**src/rtl/button_pkg.sv**
```systemverilog
// Shared types and default widths for the button press scheduler.
package button_pkg;

  localparam int unsigned DefHoldW        = 16;
  localparam int unsigned DefGapW         = 16;
  localparam int unsigned DefCntW         = 8;
  localparam int unsigned DefBounceCycles = 4;

  typedef enum logic [2:0] {
    StIdle,
    StBounceIn,
    StHold,
    StBounceOut,
    StGap
  } press_state_t;

  function automatic int unsigned max_width(input int unsigned a, input int unsigned b);
    return (a > b) ? a : b;
  endfunction

endpackage

```
**src/rtl/cycle_timer.sv**
```systemverilog
// Loadable down-counter; zero_o flags the last cycle of a loaded interval.
module cycle_timer #(
  parameter int unsigned Width = 16
) (
  input  logic             clk_i,
  input  logic             rst_ni,
  input  logic             load_i,
  input  logic [Width-1:0] value_i,
  output logic             zero_o
);

  logic [Width-1:0] count_q;

  // Load takes priority; otherwise count down and park at zero.
  always_ff @(posedge clk_i) begin
    if (!rst_ni) begin
      count_q <= '0;
    end else if (load_i) begin
      count_q <= value_i;
    end else if (count_q != '0) begin
      count_q <= count_q - 1'b1;
    end
  end

  assign zero_o = (count_q == '0);

endmodule

```
**src/rtl/button_press_scheduler.sv**
```systemverilog
// Command-driven button stimulus: scheduled presses with hold, gap, repeats and bounce.
module button_press_scheduler
  import button_pkg::*;
#(
  parameter int unsigned HOLD_W        = DefHoldW,
  parameter int unsigned GAP_W         = DefGapW,
  parameter int unsigned CNT_W         = DefCntW,
  parameter int unsigned BOUNCE_CYCLES = DefBounceCycles
) (
  input  logic              clk_i,
  input  logic              rst_ni,
  input  logic              cmd_valid_i,
  output logic              cmd_ready_o,
  input  logic [HOLD_W-1:0] cmd_hold_i,
  input  logic [GAP_W-1:0]  cmd_gap_i,
  input  logic [CNT_W-1:0]  cmd_reps_i,
  output logic              btn_o,
  output logic              busy_o,
  output logic              done_o,
  output logic [CNT_W-1:0]  press_count_o
);

  localparam int unsigned TW = max_width(HOLD_W, GAP_W);
  localparam logic [TW-1:0] BounceM1 = (BOUNCE_CYCLES == 0) ? '0 : TW'(BOUNCE_CYCLES - 1);

  press_state_t      state_q, state_d;
  logic [HOLD_W-1:0] hold_q;
  logic [GAP_W-1:0]  gap_q;
  logic [CNT_W-1:0]  reps_q;
  logic [CNT_W-1:0]  press_count_q;
  logic              btn_q, busy_q, done_q, ready_q;

  logic              tmr_load, tmr_zero;
  logic [TW-1:0]     tmr_value;
  logic              start_press, rep_end, finish, accept_zero;
  logic [HOLD_W-1:0] hold_src;
  logic [TW-1:0]     hold_m1, gap_m1;

  // At acceptance the hold value comes straight from the command; afterwards from the latch.
  assign hold_src = (state_q == StIdle) ? cmd_hold_i : hold_q;
  assign hold_m1  = (hold_src == '0) ? '0 : (TW'(hold_src) - TW'(1));
  assign gap_m1   = TW'(gap_q) - TW'(1);

  cycle_timer #(
    .Width (TW)
  ) u_timer (
    .clk_i   (clk_i),
    .rst_ni  (rst_ni),
    .load_i  (tmr_load),
    .value_i (tmr_value),
    .zero_o  (tmr_zero)
  );

  // Next phase selection and timer reload on every phase entry.
  always_comb begin
    state_d     = state_q;
    tmr_load    = 1'b0;
    tmr_value   = '0;
    start_press = 1'b0;
    rep_end     = 1'b0;
    finish      = 1'b0;
    accept_zero = 1'b0;
    unique case (state_q)
      StIdle: begin
        if (cmd_valid_i) begin
          if (cmd_reps_i == '0) accept_zero = 1'b1;
          else                  start_press = 1'b1;
        end
      end
      StBounceIn: begin
        if (tmr_zero) begin
          state_d   = StHold;
          tmr_load  = 1'b1;
          tmr_value = hold_m1;
        end
      end
      StHold: begin
        if (tmr_zero) begin
          if (BOUNCE_CYCLES != 0) begin
            state_d   = StBounceOut;
            tmr_load  = 1'b1;
            tmr_value = BounceM1;
          end else if (gap_q != '0) begin
            state_d   = StGap;
            tmr_load  = 1'b1;
            tmr_value = gap_m1;
          end else begin
            rep_end = 1'b1;
          end
        end
      end
      StBounceOut: begin
        if (tmr_zero) begin
          if (gap_q != '0) begin
            state_d   = StGap;
            tmr_load  = 1'b1;
            tmr_value = gap_m1;
          end else begin
            rep_end = 1'b1;
          end
        end
      end
      StGap: begin
        if (tmr_zero) rep_end = 1'b1;
      end
      default: state_d = StIdle;
    endcase

    if (rep_end) begin
      if (reps_q != CNT_W'(1)) begin
        start_press = 1'b1;
      end else begin
        state_d = StIdle;
        finish  = 1'b1;
      end
    end

    if (start_press) begin
      tmr_load = 1'b1;
      if (BOUNCE_CYCLES != 0) begin
        state_d   = StBounceIn;
        tmr_value = BounceM1;
      end else begin
        state_d   = StHold;
        tmr_value = hold_m1;
      end
    end
  end

  // State, latched command, counters and registered outputs.
  always_ff @(posedge clk_i) begin
    if (!rst_ni) begin
      state_q       <= StIdle;
      hold_q        <= '0;
      gap_q         <= '0;
      reps_q        <= '0;
      press_count_q <= '0;
      btn_q         <= 1'b0;
      busy_q        <= 1'b0;
      done_q        <= 1'b0;
      ready_q       <= 1'b1;
    end else begin
      state_q <= state_d;
      done_q  <= finish | accept_zero;
      busy_q  <= (state_d != StIdle) | accept_zero;
      ready_q <= (state_d == StIdle);

      if (state_q == StIdle && cmd_valid_i) begin
        hold_q <= cmd_hold_i;
        gap_q  <= cmd_gap_i;
        reps_q <= cmd_reps_i;
      end else if (rep_end && reps_q != CNT_W'(1)) begin
        reps_q <= reps_q - 1'b1;
      end

      if (start_press && press_count_q != '1) begin
        press_count_q <= press_count_q + 1'b1;
      end

      if (start_press) begin
        btn_q <= 1'b1;
      end else begin
        case (state_d)
          StBounceIn, StBounceOut: btn_q <= ~btn_q;
          StHold:                  btn_q <= 1'b1;
          default:                 btn_q <= 1'b0;
        endcase
      end
    end
  end

  assign btn_o         = btn_q;
  assign busy_o        = busy_q;
  assign done_o        = done_q;
  assign cmd_ready_o   = ready_q;
  assign press_count_o = press_count_q;

endmodule
```
**config.mk**
```make
export PLATFORM = asap7
export DESIGN_NAME = button_press_scheduler
export DESIGN_NICKNAME = d
export VERILOG_FILES = /design/src/rtl/button_pkg.sv /design/src/rtl/cycle_timer.sv /design/src/rtl/button_press_scheduler.sv
export SDC_FILE = /design/constraint.sdc
export NUM_CORES = 1
export LEC_CHECK = 0
export BUFFER_PORTS_ARGS = -buffer_cell BUFx4_ASAP7_75t_R
export CAP_MARGIN = 20
export CORE_UTILIZATION = 50
export CORNER = TC
export CTS_CLUSTER_SIZE = 16
export DETAILED_ROUTE_END_ITERATION = 6
export GPL_TIMING_DRIVEN = 0
export HOLD_SLACK_MARGIN = 3.0
export PLACE_DENSITY = 0.71
export SLEW_MARGIN = 20
export SYNTH_ARGS = -nofsm -noshare
export SYNTH_HDL_FRONTEND = slang
export SYNTH_SLANG_ARGS = --single-unit
export TNS_END_PERCENT = 50
```
**constraint.sdc**
```tcl
# times in ps, capacitances in fF
create_clock -name clk_i -period 500 [get_ports clk_i]
set_input_delay 100 -clock clk_i [delete_from_list [all_inputs] [get_ports clk_i]]
set_output_delay 100 -clock clk_i [all_outputs]
set_load 5 [all_outputs]
```
==> impl_results.md, run 1 <==
* Largest family of logic cells by synthesized area: simple AND/OR/NAND/NOR gates
* RSZ-0062 raised after global routing: no
* Final nets at 619
* Placed cells at 649
* Hold Crit Endpoint: press_count_o[7]$_SDFFE_PN0P_
* Share of layout cells above drive strength 1 at 0.4785
* Minimum clock period at 401.3 ps
* Critical Path Most Common Cell: BUFx3
* Pwr dens at 11110 mW/mm^2
* Ys async rst share at 0
* Distinct cells, synth at 36
* Synth Area per Inst at 0.1291 sq um
* Core box area at 129.8 sq um
* Setup TNS at 0 ps
* Total power at 0.8402 mW
* Outcome: finished clean
* Max Slew Vio Count at 0
* Tightest Pin Transition at 73.69 ps
* Layout area overhead at 14.38%
* Reg area at 20.70 sq um
* Later-pin clock latency in the skew report at 64 ps
* Vias in the first global route at 4593
* Starting density of the core at 0.5092
* CP bufs+invs at 2
* Placer Congestion at 0.5487
* DP Wirelength at 1.048 mm
* CTS Hold Bufs at 0
* GR peak layer: M2
* Die Wd at 13.50 microns
* Syn. warnings at 1
* Pre-Repair DR Iteration Count at 4
* Max-slew headroom at the worst pin at 0.7697
* Top_reg_cell synth: DFFHQNx1
* Die ar. at 182.2 sq um
* Setup-failing EPs final at 0
* Post-DR vias/cell at 7.209
* ANT cells at 0
* Most frequent cells in the layout: DFFHQNx1 (71), BUFx4 (62), NAND2x1 (53), AND2x2 (40), OA211x2 (39)
* Compound-Gate Fraction of Synth Area at 0.2472
* M2 Track Usage GR at 0.2004
* CP Depth at 9
* CP cell instances: AND4x1, BUFx3, AND5x2, AO21x2, AO31x2, NOR2x2, AOI21x1, BUFx3, OA21x2
* Endpoint class of the critical path: flip-flop
* Seq cells post-synth at 71
* CTS sink count at 71
* R2R Path Start: gap_q[0]$_SDFFE_PN0P_
* CTS root buf: BUFx4
* Synth Net Count at 555
* Final cell count without fillers at 665
* First-pass GRT wire length at 2.098 mm
* Top Ports at 55
* Post-synthesis simple-gate area fraction at 0.2856
* Setup Skew at 4.835 ps
* Synth area leader: DFFHQNx1
* Wire per inst at 1.986 microns
* Crit path max fanout at 10
* DRT Wirelength at 1.321 mm
* # H-tree levels at 3
* Filler cells at 711
* GRT Util Overall at 0.09114
* Req. time, crit path at 552 ps
* Post-CTS setup buffer count at 0
* Worst Hold Depth at 1
* Clock buffer depth at 2
* Crit path DAT at 453 ps
* Crit share post-route at 0.8027
* WS Path Type: reg -> reg
* IO buf count at 53
* Leak at 68.56 nW
* Row cnt at 42
* Worst setup SP type: flip-flop
* Commonest non-fill, non-tap cell in the layout: DFFHQNx1
* Place WS at 100.4 ps
* Hold path startpoint: press_count_o[7]$_SDFFE_PN0P_
* Crit path max-delay family: compound AO/OA/AOI/OAI gates
* CP peak stage delay at 78 ps
* DP Area at 73.96 sq um
* Post-DRT Antenna Nets at 0
* GR Layer Usage M3 at 0.1877
* CTS tree: built
* Adder-cell share of the synthesized area at 0
* Reg-to-reg endpoint: u_timer.count_q[13]$_SDFFE_PN0P_
* CTS clk-pin slew, worst paths at 23 ps
* Fmax at 2492 MHz
* Seq/Total Area, Yosys at 0.3132
* Cell count after synthesis at 512
* Flop-to-flop setup slack at 99 ps
* Die height at 13.50 microns
* Final Hold Viols at 0
* Worst Hold Class: reg -> reg
* FF-to-FF path depth at 9
* Grt total ovfl at 0
* Iteration-0 DRC Markers at 97
* GR Layer Usage M4 at 0.02031
* Synth top area share at 0.3132
* Largest net degree at the start of global routing at 12
* Xor and xnor area share after synthesis at 0.09219
* CTS resizes at 0
* Max-Cap Viols at 0
* Critical-path top delay cell: DFFHQNx1
* Netlist area before placement at 66.11 sq um
* Multi-input gate area at 41.32 sq um
* DRC Markers at 0
* TritonCTS Buffers at 9
* Synth top area cells: DFFHQNx1 (31%), XNOR2x2 (8.2%), NAND2x1 (7.0%)
* Routed via count at 4794
* Worst setup margin at 98.66 ps
* Post-route cell area at 75.61 sq um
* Worst vdd ir at 2511 uV
[where the power goes]
group          internal, mW  switching (mW)
clock network        0.0534          0.0592
logic                 0.248           0.219
registers             0.225          0.0350
total                 0.526           0.314
[cells in the mapped netlist, types with 2 or more instances]
cell type and number:
OR2x2 11, AND2x4 2, AND4x1 16, OR4x1 6, OR5x1 3, AND3x1 30
AO21x1 27, AO22x1 10, XNOR2x2 34, AOI21x1 21, NOR3x1 3, OR3x1 14
NOR2x1 10, BUFx6f 5, BUFx2 19, AO21x2 2, XOR2x2 4, INVx1 27
NAND2x1 53, BUFx3 6, DFFHQNx1 71, NAND3x1 3, OA21x2 38, AND5x1 3
AO31x2 2, OA211x2 39, AO221x1 2, OAI21x1 4, AND2x2 40
[area by class of cell]
class | instances | share of cell area
multi-input combinational | 383 | 0.5465
sequential | 71 | 0.2738
clock inverter | 2 | 0.001928
timing repair buffer | 53 | 0.07154
buffer | 31 | 0.03837
inverter | 27 | 0.01562
clock buffer | 14 | 0.01986
tap | 84 | 0.03239
[worst max path at each step]
stage / start / end / slack (ps)
after floorplan: cmd_hold_i[10] / u_timer.count_q[11]$_SDFFE_PN0P_ / 141
after global placement: cmd_hold_i[10] / u_timer.count_q[12]$_SDFFE_PN0P_ / 102
after detailed placement: cmd_hold_i[10] / u_timer.count_q[12]$_SDFFE_PN0P_ / 100
after CTS: gap_q[0]$_SDFFE_PN0P_ / u_timer.count_q[8]$_SDFFE_PN0P_ / 101
after global routing: gap_q[0]$_SDFFE_PN0P_ / u_timer.count_q[8]$_SDFFE_PN0P_ / 88
final: gap_q[0]$_SDFFE_PN0P_ / u_timer.count_q[13]$_SDFFE_PN0P_ / 99
[state kept, by name (all words and copies together) (netlist names)]
| name | cells |
|---|---|
| reps_q | 8 |
| u_timer.count_q | 16 |
| hold_q | 16 |
| cmd_ready_o | 1 |
| gap_q | 16 |
| btn_o | 1 |
| done_o | 1 |
| press_count_o | 8 |
| state_q | 3 |
| busy_o | 1 |
[cells by family after synthesis]
logic type	Yosys count
AOI/OAI and AO/OA	147
xor gates and xnor gates	38
buffers and inverters	58
DFF	71
and+or+nand+nor	198
[through the flow]
step | hold slack (ps) | util
after detailed placement | 58.85 | 0.5697
after global routing | 60.98 | 0.5824
after floorplan | 54.93 | -
after global placement | 56.49 | 0.5697
after CTS | 58.95 | 0.5824
final | 57.86 | 0.5824
[routing by layer]
metal | share of wire | wire length (microns)
M4 | 0.070 | 93
M5 | 0.037 | 49
M6 | 0 | 0
M3 | 0.50 | 667
M2 | 0.39 | 511
M7 | 0 | 0
Power figures use the tool's default switching activity.
==> run 2: changes to the inputs <==
- ABC_AREA: not set -> 1
- PLACE_DENSITY: 0.71 -> 0.74
- clock period: 500 -> 330 ps (I/O delays scaled with it)
==> impl_results.md, run 2 <==
* Commonest non-fill, non-tap cell in the layout: DFFHQNx1 (unchanged)
* DRC Markers at 0 (unchanged)
* # H-tree levels at 3 (unchanged)
* Top_reg_cell synth: DFFHQNx1 (unchanged)
* Psw at 0.7715 mW (was 0.3136 mW)
* Worst Hold Class: in -> reg (was reg -> reg)
* FF-to-FF path depth at 12 (was 9)
* Setup-failing EPs final at 15 (was 0)
* Starting density of the core at 0.5158 (was 0.5092)
* Clk pwr share at 0.115 (was 0.134)
* Distinct cells, synth at 33 (was 36)
* GR Layer Usage M3 at 0.1966 (was 0.1877)
* Clock buffer depth at 2 (unchanged)
* Violated checks: negative setup slack
* DRT Wirelength at 1.388 mm (was 1.321 mm)
* CTS tree: built (unchanged)
* Ys async rst share at 0 (unchanged)
* Combinational fraction of design power at 0.640 (was 0.557)
* Synth area leader: DFFHQNx1 (unchanged)
* Commonest cells in the netlist: DFFHQNx1 (71), NAND2x1 (68), INVx1 (52) (was DFFHQNx1 (71), NAND2x1 (53), AND2x2 (40))
* Crit share post-route at 1.025 (was 0.8027)
* Max-Cap Viols at 0 (unchanged)
* Crit path max fanout at 5 (was 10)
* Final core area utilization at 0.6315 (was 0.5824)
* Setup TNS at -85.99 ps (was 0 ps)
* Post-DR vias/cell at 6.819 (was 7.209)
* Worst setup SP type: flip-flop (unchanged)
* Grt total ovfl at 0 (unchanged)
* Flop-to-flop setup slack at -8 ps (was 99 ps)
* Netlist area before placement at 67.59 sq um (was 66.11 sq um)
* Syn. warnings at 1 (unchanged)
* Share of layout cells above drive strength 1 at 0.4422 (was 0.4785)
* Minimum clock period at 338.2 ps (was 401.3 ps)
* Pwr dens at 22620 mW/mm^2 (was 11110 mW/mm^2)
* Top Ports at 55 (unchanged)
* Most frequent cells in the layout: DFFHQNx1 (69), NAND2x1 (64), BUFx4 (62), INVx1 (48), AOI21x1 (48) (was DFFHQNx1 (71), BUFx4 (62), NAND2x1 (53), AND2x2 (40), OA211x2 (39))
* Max-slew headroom at the worst pin at 0.7974 (was 0.7697)
* Seq cells post-synth at 71 (unchanged)
* Row cnt at 42 (unchanged)
* Top flop regs: gap_q (16), hold_q (16), u_timer.count_q (16) (unchanged)
* Hold WS at 27.19 ps (was 57.86 ps)
* GR Layer Usage M4 at 0.02712 (was 0.02031)
* CTS clk-pin slew, worst paths at 22 ps (was 23 ps)
* TritonCTS Buffers at 9 (unchanged)
* Hold Crit Endpoint: hold_q[15]$_SDFFE_PN0P_ (was press_count_o[7]$_SDFFE_PN0P_)
* Die ar. at 185.7 sq um (was 182.2 sq um)
* Worst Hold Depth at 2 (was 1)
* CTS root buf: BUFx4 (unchanged)
* Worst setup margin at -8.199 ps (was 98.66 ps)
* WS Path Type: reg -> reg (unchanged)
* Iteration-0 DRC Markers at 87 (was 97)
* ANT cells at 0 (unchanged)
* Wire per inst at 1.894 microns (was 1.986 microns)
* Tightest Pin Transition at 64.84 ps (was 73.69 ps)
* Largest net degree at the start of global routing at 12 (unchanged)
* Req. time, crit path at 380 ps (was 552 ps)
* Synth top area cells: DFFHQNx1 (31%), NAND2x1 (8.8%), AOI21x1 (8.3%) (was DFFHQNx1 (31%), XNOR2x2 (8.2%), NAND2x1 (7.0%))
* Outcome: finished with violations (was finished clean)
* Endpoint class of the critical path: flip-flop (unchanged)
* Synth top area share at 0.3063 (was 0.3132)
* Placer Congestion at 0.5481 (was 0.5487)
* Post-DRT Antenna Nets at 0 (unchanged)
* Die Wd at 13.63 microns (was 13.50 microns)
* Setup Skew at 4.865 ps (was 4.835 ps)
* M2 Track Usage GR at 0.2194 (was 0.2004)
* Die height at 13.63 microns (was 13.50 microns)
* Seq/Total Area, Yosys at 0.3063 (was 0.3132)
* Core box area at 131.0 sq um (was 129.8 sq um)
* Internal power at 1.100 mW (was 0.5265 mW)
* GR peak layer: M2 (unchanged)
* Pre-Repair DR Iteration Count at 3 (was 4)
* CTS Hold Bufs at 0 (unchanged)
* Cell count after synthesis at 534 (was 512)
* Layout area overhead at 22.43% (was 14.38%)
* RSZ-0062 raised after global routing: yes (was no)
* Final nets at 687 (was 619)
* Later-pin clock latency in the skew report at 63 ps (was 64 ps)
* Crit path DAT at 389 ps (was 453 ps)
* Synth Area per Inst at 0.1266 sq um (was 0.1291 sq um)
* CTS sink count at 71 (unchanged)
* Hold path startpoint: cmd_valid_i (was press_count_o[7]$_SDFFE_PN0P_)
* Seq pwr share at 0.245 (was 0.309)
* Leak at 75.46 nW (was 68.56 nW)
* Reg-to-reg endpoint: u_timer.count_q[5]$_SDFFE_PN0P_ (was u_timer.count_q[13]$_SDFFE_PN0P_)
* Worst vdd ir at 7027 uV (was 2511 uV)
* Vias in the first global route at 4851 (was 4593)
* R2R Path Start: state_q[1]$_SDFF_PN0_ (was gap_q[0]$_SDFFE_PN0P_)
* Net Sw Frac at 0.4121 (was 0.3733)
* Final Hold Viols at 0 (unchanged)
* GRT Util Overall at 0.09619 (was 0.09114)
* DP Wirelength at 1.040 mm (was 1.048 mm)
* Most frequent cell after synthesis: DFFHQNx1 (unchanged)
* First-pass GRT wire length at 2.265 mm (was 2.098 mm)
* Max Slew Vio Count at 0 (unchanged)
* IO buf count at 53 (unchanged)
* Routed via count at 4998 (was 4794)
* Synth Net Count at 577 (was 555)
* Fmax at 2957 MHz (was 2492 MHz)
==> run 2: cell count changes after synthesis, moves of 15 or more <==
cell,before,now
NAND2x1,53,68
OA211x2,39,16
XNOR2x2,34,18
AND2x2,40,17
AOI21x1,21,48
NOR2x1,10,27
OAI21x1,4,35
INVx1,27,52
==> run 2: worst max-delay path, stage by stage (launching register included) <==
cell	delay, ps
DFFHQNx2	75
NAND2x2	19
BUFx6f	24
OAI21x1	16
OAI21x1	19
NAND2x1	25
NOR2x2	24
NAND3x2	27
NOR2x1	15
AOI21x1	18
BUFx3	29
AOI22x1	14
AOI21x1	15
==> run 2: timing repair <==
item,4_1_cts,5_1_grt
cloned,3,0
pin swaps,23,13
gates resized for setup,22,8
setup endpoints to repair,60,40
setup buffers,29,14
==> run 2: power groups by stage <==
stage / Clock (mW) / Sequential, mW / Combinational (mW)
final: 0.215 / 0.459 / 1.20
after global routing: 0.223 / 0.464 / 1.25
after CTS: 0.216 / 0.458 / 1.15
after detailed placement: 0 / 0.473 / 1.02
after global placement: 0 / 0.471 / 1.01
after floorplan: 0 / 0.464 / 0.914
==> run 2: kinds of logic (layout without fill, tap and decap cells) <==
kind of cell | count (synthesis) | after routing | share of synthesized area
AOI/OAI and AO/OA | 184 | 184 | 0.3024
and+or+nand+nor | 167 | 167 | 0.2437
xor gates and xnor gates | 32 | 32 | 0.07593
buffers and inverters | 80 | 195 | 0.07161
DFF | 71 | 71 | 0.3063
==> run 2: how the worst max path moves through the flow <==
| stage | endpoint | from | slack [ps] | cells past startpoint |
|---|---|---|---|---|
| 2_1_floorplan | u_timer.count_q[6]$_SDFFE_PN0P_ | u_timer.count_q[0]$_SDFFE_PN0P_ | -28 | 12 |
| 3_3_place_gp | u_timer.count_q[6]$_SDFFE_PN0P_ | u_timer.count_q[0]$_SDFFE_PN0P_ | -53 | 12 |
| 3_5_place_dp | u_timer.count_q[10]$_SDFFE_PN0P_ | u_timer.count_q[0]$_SDFFE_PN0P_ | -55 | 12 |
| 4_1_cts | u_timer.count_q[5]$_SDFFE_PN0P_ | state_q[0]$_SDFF_PN0_ | -4 | 12 |
| 5_1_grt | u_timer.count_q[5]$_SDFFE_PN0P_ | state_q[1]$_SDFF_PN0_ | -19 | 11 |
| 6_report | u_timer.count_q[5]$_SDFFE_PN0P_ | state_q[1]$_SDFF_PN0_ | -8 | 12 |
==> run 2: layer usage <==
layer  wire length, microns  part of all wire
M2                      560              0.40
M3                      686              0.49
M4                      104             0.075
M5                       37             0.027
M6                        0                 0
M7                        0                 0
==> run 2: cell type report <==
type,count,area (sq um)
Buffer,25,2.624
Clock buffer,16,2.187
Fill cell,678,48.29
Inverter,55,2.566
Multi-Input combinational cell,383,42.62
Sequential cell,71,20.73
Tap cell,84,2.449
Timing Repair Buffer,99,9.579
==> run 2: stage by stage <==
step	cell area, sq um	worst slack, ps	std cells	power, mW
after global routing	82.76	-18.62	733	1.938
after floorplan	67.86	-28.41	534	1.378
after detailed placement	75.71	-55.02	671	1.494
after CTS	81.30	-3.726	719	1.820
final	82.76	-8.199	733	1.872
after global placement	75.71	-52.98	671	1.483
==> run 3: changes to the inputs <==
- BUFFER_PORTS_ARGS: -buffer_cell BUFx4_ASAP7_75t_R -> -buffer_cell BUFx2_ASAP7_75t_R
==> impl_results.md, run 3 (same netlist as run 2, synthesis figures left out) <==
* DRC Markers at 0 (unchanged)
* Worst setup margin at -8.889 ps (was -8.199 ps)
* Crit path DAT at 390 ps (was 389 ps)
* DP Wirelength at 1.029 mm (was 1.040 mm)
* Tightest Pin Transition at 64.94 ps (was 64.84 ps)
* Seq pwr share at 0.251 (was 0.245)
* Starting density of the core at 0.5158 (unchanged)
* Max Slew Vio Count at 0 (unchanged)
* Max-slew headroom at the worst pin at 0.7971 (was 0.7974)
* Filler cells at 686 (was 678)
* DR WL M4 at 105 microns (was 104 microns)
* Final cell count without fillers at 736 (was 733)
* Violated checks: negative setup slack (unchanged)
* Routed M3 length at 675 microns (was 686 microns)
* RSZ-0062 raised after global routing: yes (unchanged)
* CP peak stage delay at 76 ps (was 75 ps)
* CTS Hold Bufs at 0 (unchanged)
* Endpoint class of the critical path: flip-flop (unchanged)
* TritonCTS Buffers at 9 (unchanged)
* Flop-to-flop setup slack at -9 ps (was -8 ps)
* Pre-Repair DR Iteration Count at 4 (was 3)
* Most frequent cells in the layout: DFFHQNx1 (69), BUFx2 (65), NAND2x1 (64), BUFx3 (51), INVx1 (49) (was DFFHQNx1 (69), NAND2x1 (64), BUFx4 (62), INVx1 (48), AOI21x1 (48))
* Largest net degree at the start of global routing at 12 (unchanged)
* CTS tree: built (unchanged)
* Worst setup SP type: flip-flop (unchanged)
* GRT Util Overall at 0.09336 (was 0.09619)
* Routed via count at 4943 (was 4998)
* IO buf count at 53 (unchanged)
* First-pass GRT wire length at 2.155 mm (was 2.265 mm)
* Total power at 1.830 mW (was 1.872 mW)
* Setup-failing EPs final at 15 (unchanged)
* Post-DRT Antenna Nets at 0 (unchanged)
* Core box area at 131.0 sq um (unchanged)
* Leak at 72.64 nW (was 75.46 nW)
* CTS sink count at 71 (unchanged)
* Critical-path top delay cell: DFFHQNx2 (unchanged)
* Later-pin clock latency in the skew report at 65 ps (was 63 ps)
* FF-to-FF path depth at 12 (unchanged)
* Placer Congestion at 0.5517 (was 0.5481)
* Net Sw Frac at 0.4218 (was 0.4121)
* Critical Path Most Common Cell: AOI21x1
* Combinational fraction of design power at 0.648 (was 0.640)
* Worst vdd ir at 6158 uV (was 7027 uV)
* Final Hold Viols at 0 (unchanged)
* R2R Path Start: state_q[1]$_SDFF_PN0_ (unchanged)
* Reg-to-reg endpoint: u_timer.count_q[14]$_SDFFE_PN0P_ (was u_timer.count_q[5]$_SDFFE_PN0P_)
* Hold path startpoint: cmd_valid_i (unchanged)
* Outcome: finished with violations (unchanged)
* WL M2 at 535 microns (was 560 microns)
* Fmax at 2951 MHz (was 2957 MHz)
* Vias in the first global route at 4610 (was 4851)
* CTS root buf: BUFx4 (unchanged)
* Crit path max-delay family: simple AND/OR/NAND/NOR gates (unchanged)
* Max-Cap Viols at 0 (unchanged)
* Die Wd at 13.63 microns (unchanged)
* Final nets at 690 (was 687)
* Worst Hold Depth at 2 (unchanged)
* Minimum clock period at 338.9 ps (was 338.2 ps)
* Post-DR vias/cell at 6.716 (was 6.819)
* WS Path Type: reg -> reg (unchanged)
* Crit share post-route at 1.027 (was 1.025)
* Clock buffer depth at 2 (unchanged)
* Hold Crit Endpoint: hold_q[15]$_SDFFE_PN0P_ (unchanged)
* Grt total ovfl at 0 (unchanged)
* Top Ports at 55 (unchanged)
* Psw at 0.7717 mW (was 0.7715 mW)
* Internal power at 1.058 mW (was 1.100 mW)
* # H-tree levels at 3 (unchanged)
* Pwr dens at 22540 mW/mm^2 (was 22620 mW/mm^2)
* ANT cells at 0 (unchanged)
* CTS clk-pin slew, worst paths at 24 ps (was 22 ps)
* Layout area overhead at 20.10% (was 22.43%)
* Placed cells at 671 (unchanged)
* Commonest non-fill, non-tap cell in the layout: DFFHQNx1 (unchanged)
* Iteration-0 DRC Markers at 60 (was 87)
* Crit path max fanout at 5 (unchanged)
* Wire per inst at 1.851 microns (was 1.894 microns)
* Clk pwr share at 0.102 (was 0.115)
* DRT Wirelength at 1.362 mm (was 1.388 mm)
* Worst Hold Class: in -> reg (unchanged)
* Die ar. at 185.7 sq um (unchanged)
* Die height at 13.63 microns (unchanged)
* Row cnt at 42 (unchanged)
* CP bufs+invs at 2 (unchanged)
* Setup TNS at -65.47 ps (was -85.99 ps)
* Setup Skew at 4.843 ps (was 4.865 ps)
* Share of layout cells above drive strength 1 at 0.4433 (was 0.4422)
* CP cell instances: NAND2x2, BUFx6f, OAI21x1, OAI21x1, NAND2x1, NOR2x2, NAND3x2, NOR2x1, AOI21x1, BUFx3, AOI21x1, AOI21x1 (was NAND2x2, BUFx6f, OAI21x1, OAI21x1, NAND2x1, NOR2x2, NAND3x2, NOR2x1, AOI21x1, BUFx3, AOI22x1, AOI21x1)
* Req. time, crit path at 381 ps (was 380 ps)
* Top flop regs: gap_q (16), hold_q (16), u_timer.count_q (16) (unchanged)
## run 3: worst max-delay path by stage
stage	slack, ps	startpoint	endpoint	cells past startpoint
6_report	-9	state_q[1]$_SDFF_PN0_	u_timer.count_q[14]$_SDFFE_PN0P_	12
4_1_cts	-7	u_timer.count_q[1]$_SDFFE_PN0P_	press_count_o[5]$_SDFFE_PN0P_	11
5_1_grt	-20	state_q[1]$_SDFF_PN0_	u_timer.count_q[14]$_SDFFE_PN0P_	12
2_1_floorplan	-28	u_timer.count_q[0]$_SDFFE_PN0P_	u_timer.count_q[6]$_SDFFE_PN0P_	12
3_5_place_dp	-56	u_timer.count_q[0]$_SDFFE_PN0P_	u_timer.count_q[8]$_SDFFE_PN0P_	11
3_3_place_gp	-54	state_q[0]$_SDFF_PN0_	u_timer.count_q[7]$_SDFFE_PN0P_	12
## run 3: power groups by stage
stage / sequential (mW) / combinational [mW] / clock, mW
global route: 0.464 / 1.24 / 0.194
CTS: 0.458 / 1.11 / 0.186
finish: 0.459 / 1.19 / 0.186
floorplan: 0.464 / 0.914 / 0
detailed placement: 0.472 / 1.01 / 0
global placement: 0.470 / 1.00 / 0
## run 3: repair_timing
item,4_1_cts,5_1_grt
resized for setup,20,10
setup buffers,23,21
setup endpoints to repair,60,50
pin swaps,16,22
cloned,3,2
## run 3: through the flow
step / utilization / setup WS, ps / hold WS [ps] / instance area, sq um
after floorplan: - / -28.41 / 51.38 / 67.86
after global placement: 0.5660 / -53.60 / 52.62 / 74.17
after detailed placement: 0.5660 / -56.03 / 52.98 / 74.17
after CTS: 0.6010 / -7.093 / 20.69 / 78.76
after global routing: 0.6195 / -20.35 / 17.20 / 81.18
final: 0.6195 / -8.889 / 20.97 / 81.18
## run 3: layout make-up
cell class | count | area (sq um) | area share
Buffer | 25 | 2.581 | 0.03179
Clock buffer | 15 | 1.750 | 0.02155
Clock inverter | 1 | 0.07290 | 0.0008980
Inverter | 55 | 2.552 | 0.03143
Multi-Input combinational cell | 383 | 42.66 | 0.5255
Sequential cell | 71 | 20.73 | 0.2554
Tap cell | 84 | 2.449 | 0.03017
Timing Repair Buffer | 102 | 8.384 | 0.1033
## run 3: worst reg2reg max path, stage by stage, from the launching register on
cell,delay (ps)
DFFHQNx2,76
NAND2x2,19
BUFx6f,25
OAI21x1,17
OAI21x1,18
NAND2x1,24
NOR2x2,22
NAND3x2,25
NOR2x1,15
AOI21x1,24
BUFx3,32
AOI21x1,16
AOI21x1,13
## run 3: layer usage
metal,up-vias,GRT usage,part of all wire
M1,2014,-,-
M2,2663,0.2098,0.39
M3,224,0.1846,0.50
M4,42,0.03171,0.077
M5,0,0.02879,0.034
M6,0,0,0
M7,-,0,0
